File: src/rtl/keypad_entry_controller.sv
// Keypad entry controller: debounces single-key codes from a keypad priority
// encoder and shifts accepted digits into an MM:SS time-entry register.
module keypad_entry_controller #(
    parameter int unsigned DEBOUNCE_CYCLES = 4
) (
    input  logic       clk,
    input  logic       rst,
    input  logic [3:0] bcd_in,
    input  logic       valid_in,
    input  logic       clear,
    input  logic       lock,
    output logic       enablen,
    output logic [3:0] min_tens,
    output logic [3:0] min_units,
    output logic [3:0] sec_tens,
    output logic [3:0] sec_units,
    output logic [2:0] digit_count,
    output logic       digit_strobe,
    output logic       reject,
    output logic       entry_valid
);

    localparam int unsigned DIG_W   = 4;
    localparam int unsigned CNT_W   = 4;
    localparam int unsigned NUM_W   = 3;
    localparam int unsigned MAX_DIG = 4;

    typedef enum logic [1:0] {
        S_IDLE,
        S_DEBOUNCE,
        S_WAIT_RELEASE,
        S_LOCKED
    } state_t;

    state_t             state_q, state_d;
    logic [DIG_W-1:0]   cand_q, cand_d;
    logic [CNT_W-1:0]   cnt_q, cnt_d;
    logic [CNT_W-1:0]   rel_q, rel_d;
    logic [DIG_W-1:0]   min_tens_q, min_tens_d;
    logic [DIG_W-1:0]   min_units_q, min_units_d;
    logic [DIG_W-1:0]   sec_tens_q, sec_tens_d;
    logic [DIG_W-1:0]   sec_units_q, sec_units_d;
    logic [NUM_W-1:0]   count_q, count_d;
    logic               strobe_q, strobe_d;
    logic               reject_q, reject_d;
    logic               enablen_q, enablen_d;

    // Next-state, digit shift register and pulse generation
    always_comb begin
        state_d     = state_q;
        cand_d      = cand_q;
        cnt_d       = cnt_q;
        rel_d       = rel_q;
        min_tens_d  = min_tens_q;
        min_units_d = min_units_q;
        sec_tens_d  = sec_tens_q;
        sec_units_d = sec_units_q;
        count_d     = count_q;
        strobe_d    = 1'b0;
        reject_d    = 1'b0;

        case (state_q)
            S_IDLE: begin
                if (valid_in && (bcd_in <= DIG_W'(9))) begin
                    cand_d  = bcd_in;
                    cnt_d   = CNT_W'(1);
                    state_d = S_DEBOUNCE;
                end
            end
            S_DEBOUNCE: begin
                if (valid_in && (bcd_in == cand_q)) begin
                    if (cnt_q == CNT_W'(DEBOUNCE_CYCLES - 1)) begin
                        // Key accepted: capture if room, otherwise flag it
                        cnt_d   = '0;
                        rel_d   = '0;
                        state_d = S_WAIT_RELEASE;
                        if (count_q < NUM_W'(MAX_DIG)) begin
                            min_tens_d  = min_units_q;
                            min_units_d = sec_tens_q;
                            sec_tens_d  = sec_units_q;
                            sec_units_d = cand_q;
                            count_d     = count_q + NUM_W'(1);
                            strobe_d    = 1'b1;
                        end else begin
                            reject_d = 1'b1;
                        end
                    end else begin
                        cnt_d = cnt_q + CNT_W'(1);
                    end
                end else begin
                    cnt_d   = '0;
                    state_d = S_IDLE;
                end
            end
            S_WAIT_RELEASE: begin
                if (valid_in) begin
                    rel_d = '0;
                end else if (rel_q == CNT_W'(DEBOUNCE_CYCLES - 1)) begin
                    rel_d   = '0;
                    state_d = S_IDLE;
                end else begin
                    rel_d = rel_q + CNT_W'(1);
                end
            end
            S_LOCKED: begin
                // Unlock waits for a release so a key held across unlock is ignored
                rel_d   = '0;
                state_d = S_WAIT_RELEASE;
            end
            default: begin
                state_d = S_IDLE;
            end
        endcase

        // Lock abandons any debounce and freezes the entry
        if (lock) begin
            state_d     = S_LOCKED;
            cnt_d       = '0;
            rel_d       = '0;
            min_tens_d  = min_tens_q;
            min_units_d = min_units_q;
            sec_tens_d  = sec_tens_q;
            sec_units_d = sec_units_q;
            count_d     = count_q;
            strobe_d    = 1'b0;
            reject_d    = 1'b0;
        end

        // Clear wins over any acceptance in the same cycle
        if (clear) begin
            state_d     = lock ? S_LOCKED : S_IDLE;
            cnt_d       = '0;
            rel_d       = '0;
            min_tens_d  = '0;
            min_units_d = '0;
            sec_tens_d  = '0;
            sec_units_d = '0;
            count_d     = '0;
            strobe_d    = 1'b0;
            reject_d    = 1'b0;
        end

        enablen_d = (state_d == S_LOCKED);
    end

    // State and output registers with synchronous reset
    always_ff @(posedge clk) begin
        if (rst) begin
            state_q     <= S_IDLE;
            cand_q      <= '0;
            cnt_q       <= '0;
            rel_q       <= '0;
            min_tens_q  <= '0;
            min_units_q <= '0;
            sec_tens_q  <= '0;
            sec_units_q <= '0;
            count_q     <= '0;
            strobe_q    <= 1'b0;
            reject_q    <= 1'b0;
            enablen_q   <= 1'b1;
        end else begin
            state_q     <= state_d;
            cand_q      <= cand_d;
            cnt_q       <= cnt_d;
            rel_q       <= rel_d;
            min_tens_q  <= min_tens_d;
            min_units_q <= min_units_d;
            sec_tens_q  <= sec_tens_d;
            sec_units_q <= sec_units_d;
            count_q     <= count_d;
            strobe_q    <= strobe_d;
            reject_q    <= reject_d;
            enablen_q   <= enablen_d;
        end
    end

    // Output mapping; entry_valid decodes the registered entry
    always_comb begin
        enablen      = enablen_q;
        min_tens     = min_tens_q;
        min_units    = min_units_q;
        sec_tens     = sec_tens_q;
        sec_units    = sec_units_q;
        digit_count  = count_q;
        digit_strobe = strobe_q;
        reject       = reject_q;
        entry_valid  = (count_q != '0) && (sec_tens_q <= DIG_W'(5));
    end

endmodule
File: config.mk
export PLATFORM = asap7
export DESIGN_NAME = keypad_entry_controller
export DESIGN_NICKNAME = d
export VERILOG_FILES = /design/src/rtl/keypad_entry_controller.sv
export SDC_FILE = /design/constraint.sdc
export NUM_CORES = 1
export LEC_CHECK = 0
export BUFFER_PORTS_ARGS = -buffer_cell BUFx2_ASAP7_75t_R
export CAP_MARGIN = 20
export CORE_MARGIN = 1
export CORE_UTILIZATION = 57
export CORNER = BC
export CTS_CLUSTER_DIAMETER = 30
export DETAILED_ROUTE_END_ITERATION = 16
export PLACE_DENSITY = 0.81
export SLEW_MARGIN = 20
export SYNTH_ARGS = -nofsm -noshare
export SYNTH_HDL_FRONTEND = slang
export SYNTH_SLANG_ARGS = --single-unit
File: constraint.sdc
# times in ps, capacitances in fF
create_clock -name clk -period 205 [get_ports clk]
set_input_delay 20.5 -clock clk [delete_from_list [all_inputs] [get_ports clk]]
set_output_delay 20.5 -clock clk [all_outputs]
set_load 5 [all_outputs]
* After elaboration in Yosys (flattened, before gate mapping)
Cells that the tools add are included.
** Storage, ports and cells
- Logic and storage cells :: 66
- Register bits after elaboration :: 36
** Cells by class
- Bitwise logic cells :: 4
- Order comparisons :: 3
- Mux-type cells :: 20
- Reduce and logical (&&, ||, !) cells :: 14
- Eq/ne operators :: 10
- Add/subtract/negate cells :: 3
** Operators with widths (number)
- 4-bit 2-to-1 mux :: 7
- 2-bit 2-to-1 mux :: 8
- 4-bit one-hot mux with 3 select lines :: 1
- 4-bit by 1-bit adder with 4-bit output (second input constant) :: 2
- 4-bit by 2-bit equality test with 1-bit output (second input constant) :: 2
- 2-bit one-hot mux with 4 select lines :: 1
- 4-bit one-hot mux with 2 select lines :: 1
- 2-bit equality test (second input constant) :: 3
- 2-bit != test (second input constant) :: 3
- 3-bit nonzero test :: 2
- 6-bit OR reduction :: 1
- 5-bit AND reduction :: 1
- 4-bit equality test :: 1
- 4-bit by 3-bit <= comparator with 1-bit output (second input constant) :: 1
- 4-bit <= comparator (second input constant) :: 1
- 1-bit inverter :: 4
- 2-bit AND reduction :: 2
- 3-bit by 1-bit adder with 3-bit output (second input constant) :: 1
- 1-bit logical AND :: 3
- 3-bit less-than comparator (second input constant) :: 1
- 3-bit AND reduction :: 1
- 3-bit OR reduction :: 1
- 2-bit by 1-bit equality test with 1-bit output (second input constant) :: 1
- 2-bit zero test :: 1
- 3 further kinds :: 4

* Logic depth before layout (Yosys ltp)
- Depth in word-level cells :: 7
- Depth in mapped cells :: 7

* Worst setup path before layout
No wires, ideal clock.
- Path kind :: reg-to-reg
- Start :: reg cand_q[2]
- End :: reg state_q[1]
- Library setup time :: 15.0 ps
- Stages on the path, launching flop included :: 7
- Path slack :: 15.9 ps
- Data required time :: 190.0 ps
- Arrival :: 174.1 ps
- Clock period less this slack :: 189.1 ps
- Cell sequence :: DFFHQNx1 > XOR2x1 > AND5x2 > BUFx6f > BUFx6f > AND3x1 > OA21x2
** On the way
- Word-level cells in the longest chain between the ends :: 6
** RTL lines
- from (decl) :: RTL line 36 : logic [DIG_W-1:0] cand_q, cand_d;
- from (signal assigned) :: RTL line 163 : cand_q <= cand_d;
- 4-bit equality test :: RTL line 71 : if (valid_in && (bcd_in == cand_q)) begin
- 1-bit logical AND :: RTL line 71
- 2-bit 2-to-1 mux :: RTL line 71
- 2-bit one-hot mux with 4 select lines :: RTL line 62 : case (state_q)
- 2-bit 2-to-1 mux :: RTL line 116 : if (lock) begin
- 2-bit 2-to-1 mux :: RTL line 130 : if (clear) begin
- to (signal assigned) :: RTL line 162 : state_q <= state_d;
- to (decl) :: RTL line 35 : state_t state_q, state_d;
No other way between the ends.
A chain may end at the register's enable or synchronous reset.

* Final worst setup path
- Start :: reg cand_q[1]
- End :: reg sec_tens_q[1], in the netlist sec_tens[1]
** On the way
- Word-level cells in the longest chain between the ends :: 3
** RTL lines
- 4-bit equality test :: RTL line 71
- 1-bit logical AND :: RTL line 71
- 5-bit AND reduction (no line)
- to (signal assigned) :: RTL line 168 : sec_tens_q <= sec_tens_d;
- to (decl) :: RTL line 41 : logic [DIG_W-1:0] sec_tens_q, sec_tens_d;
No other way between the ends.

==> qor.yml <==
placement:
  numPortBuffers: 31
  place_area_um2: 32.8
  hpwlAfterDp_um: 382
  pre_cts_ws_ps: 15.0
  gp_congestion: 0.518
clock_network:
  cts.reportedPaths.clkPinSlew_ps: 26
  cts_tree: "done"
  cts_buffers: 5
  worstSkewPairLatency_ps: 39
  cts_root_buf: "BUFx2"
  cts.sinks: 36
  cts_buffer_depth: 2
  htreeDepth: 2
  postCtsResizedCells: 0
drt:
  drt_iter0_markers: 26
  via_count: 2230
  wl_m2_um: 216
  routed_wl_um: 498
  wl_per_cell_um: 1.50
  m4WireLength_um: 41
  drc: 0
  drtPass1Iterations: 2
  top_layer: "M5"
  drtAntennaViolNets: 0
  viasPerCell: 6.72
  dr_wl_m3_um: 228
critical_path:
  cp_slowest_cell: "DFFHQNx1"
  cp.required_ps: 237
  rr_worst_depth: 5
  r2r_setup_slack_ps: 15
  max_stage_delay_ps: 53
  r2r-start: "cand_q[1]"
  worstPathMaxFanout: 16
  critPathTopFamily: "simple AND/OR/NAND/NOR gates"
  cp_cell_sequence: "OR2x2 > AND3x1 > BUFx3 > AND4x1 > AO21x1"
  criticalPathCategory: "reg -> reg"
  endpoint_kind: "register"
  cp_num_buf_inv: 1
  arrival_ps: 221
  cp-startpoint: "cand_q[1]"
  r2r_end: "sec_tens[1]"
  start_kind: "register"
pwr:
  p_sw_share_pct: 26.3
  p_comb_share_pct: 13.2
  p_leak_nw: 21.3
  power.share.sequential_pct: 50.2
  internal_power_uw: 400
  p_clk_share_pct: 36.6
  ir_drop_mv: 3.92
  pwr_density_cell_nw_per_um2: 16100
  p_sw_uw: 143
min_path:
  min_delay_path_depth: 2
  hold_path_class: "in -> reg"
  worstHoldEndpoint: "enablen"
  holdCritStartpoint: "lock"
cells_and_area:
  antenna_cells: 0
  nNetsFinal: 288
  final_util_pct: 68.2
  syn2layout_area_growth_pct: 16.4
  layout_common_cells: "BUFx2, INVx1, DFFHQNx1"
  multi_input_area_um2: 15.8
  n_fill_cell: 251
  ff_latch_area_um2: 10.5
  final_common_cell: "BUFx2"
  drive_gt1_share_pct: 30.4
  stdcell_area_um2: 33.9
global_route:
  grtUsageTotal_pct: 7.52
  gr-total-overflow: 0
  grt_pass1_vias: 1979
  grt_max_degree: 23
  grt_pass1_wl_um: 841
sta:
  setup_ws_ps: 15.4
  setup_viol: 0
  rsz0062_at_grt: "false"
  min_period_ps: 190
  finalHoldViolations: 0
  tns_ps: 0
  slew_viol_final: 0
  relSlewSlack_pct: 71.9
  fin_crit_sh_pct: 92.5
  worst_pin_slew_ps: 90.1
  finalClockSkew_ps: 3.37
  fmax_mhz: 5270
logic_synthesis:
  synth_seq_area_share_pct: 36.1
  async_flop_share_pct: 0
  synth.net_count: 249
  yosysWarnings: 1
  ys.flop_type: "DFFHQNx1"
  syn_inst: 240
  synth_area_um2: 29.1
  synth-seq-cells: 36
  ys_types: 31
  avgSynthCellArea_um2: 0.121
job:
  cap_violations: 0
die:
  initial_core_util_pct: 58.6
  coreArea_um2: 49.7
  chipHeight_um: 9.14
  die_w_um: 9.14
  die_area_um2: 83.6
  io_pins: 32
  rows: 26
status:
  outcome: "finished clean"
[worst register-to-register path: cells and delay by family, from the launching register on]
family,cells,stage delay [ps]
AND/OR/NAND/NOR,3,87
flip-flops,1,53
AO/OA/AOI/OAI,1,12
buffers and inverters,1,30
[repair_timing]
item / CTS / global route
endpoints found under the setup margin: 0 / 0
setup buffers: 0 / 0
hold endpoints to repair: 0 / 2
hold buffers: 0 / 2
[kinds of logic (layout without fill, tap and decap cells)]
group / count (synthesis) / in the layout / share of synthesized area [%]
AND/OR/NAND/NOR: 107 / 107 / 36.2
buffers and inverters: 50 / 90 / 9.67
AO/OA/AOI/OAI: 43 / 43 / 15.7
flip-flops: 36 / 36 / 36.1
XOR/XNOR: 4 / 4 / 2.26
[cell type report]
type / instances / share of cell area (%)
Multi-Input combinational cell: 154 / 46.6
Sequential cell: 36 / 31.0
Timing Repair Buffer: 45 / 10.4
Inverter: 37 / 4.78
Tap cell: 52 / 4.48
Clock buffer: 7 / 2.45
Clock inverter: 1 / 0.301
[cell usage after synthesis, drive strengths merged (4+ instances only)]
cell / instances / area, um2
OA211: 7 / 0.816
AND2: 11 / 0.962
AND3: 11 / 0.962
DFFHQN: 36 / 10.5
OR2: 4 / 0.350
NOR2: 24 / 2.16
AO21: 19 / 1.66
OAI21: 5 / 0.583
AND5: 6 / 0.875
OR3: 7 / 0.612
OA21: 4 / 0.408
NAND2: 10 / 0.875
AND4: 24 / 2.45
INV: 37 / 1.62
BUF: 13 / 1.20
[sequential cells by signal, summed over array words and instances (netlist names), 3 cells and up]
name and flops:
cnt_q 4, rel_q 4, sec_units 4, min_units 4, min_tens 4, digit_count 3
sec_tens 4, cand_q 4
[power by group through the flow]
stage | Clock [mW] | Sequential (mW) | Combinational (mW)
final | 0.199 | 0.273 | 0.0715
after global routing | 0.207 | 0.273 | 0.0745
after CTS | 0.201 | 0.273 | 0.0704
after detailed placement | 0 | 0.284 | 0.0703
after global placement | 0 | 0.284 | 0.0699
after floorplan | 0 | 0.284 | 0.0550
[stage by stage]
step | cells | total power, mW | hold slack [ps]
floorplan | 240 | 0.339 | 25.0
global placement | 322 | 0.354 | 42.9
detailed placement | 322 | 0.354 | 42.0
CTS | 330 | 0.544 | 1.08
global route | 332 | 0.555 | 2.11
finish | 332 | 0.543 | 3.69
[layer usage]
metal  GRT usage (%)  vias to the layer above
M7                 0                        -
M6                 0                        0
M5              1.95                        0
M4              2.78                       16
M3              13.6                      122
M2              18.4                     1177
M1                 -                      915
[worst max path at each step]
stage	to	slack [ps]	depth (start not counted)
floorplan	state_q[1]	16	6
global placement	min_tens[0]	17	5
detailed placement	sec_tens[1]	15	5
CTS	sec_tens[1]	17	5
global route	min_units[2]	12	5
finish	sec_tens[1]	15	5
Power figures use the tool's default switching activity.
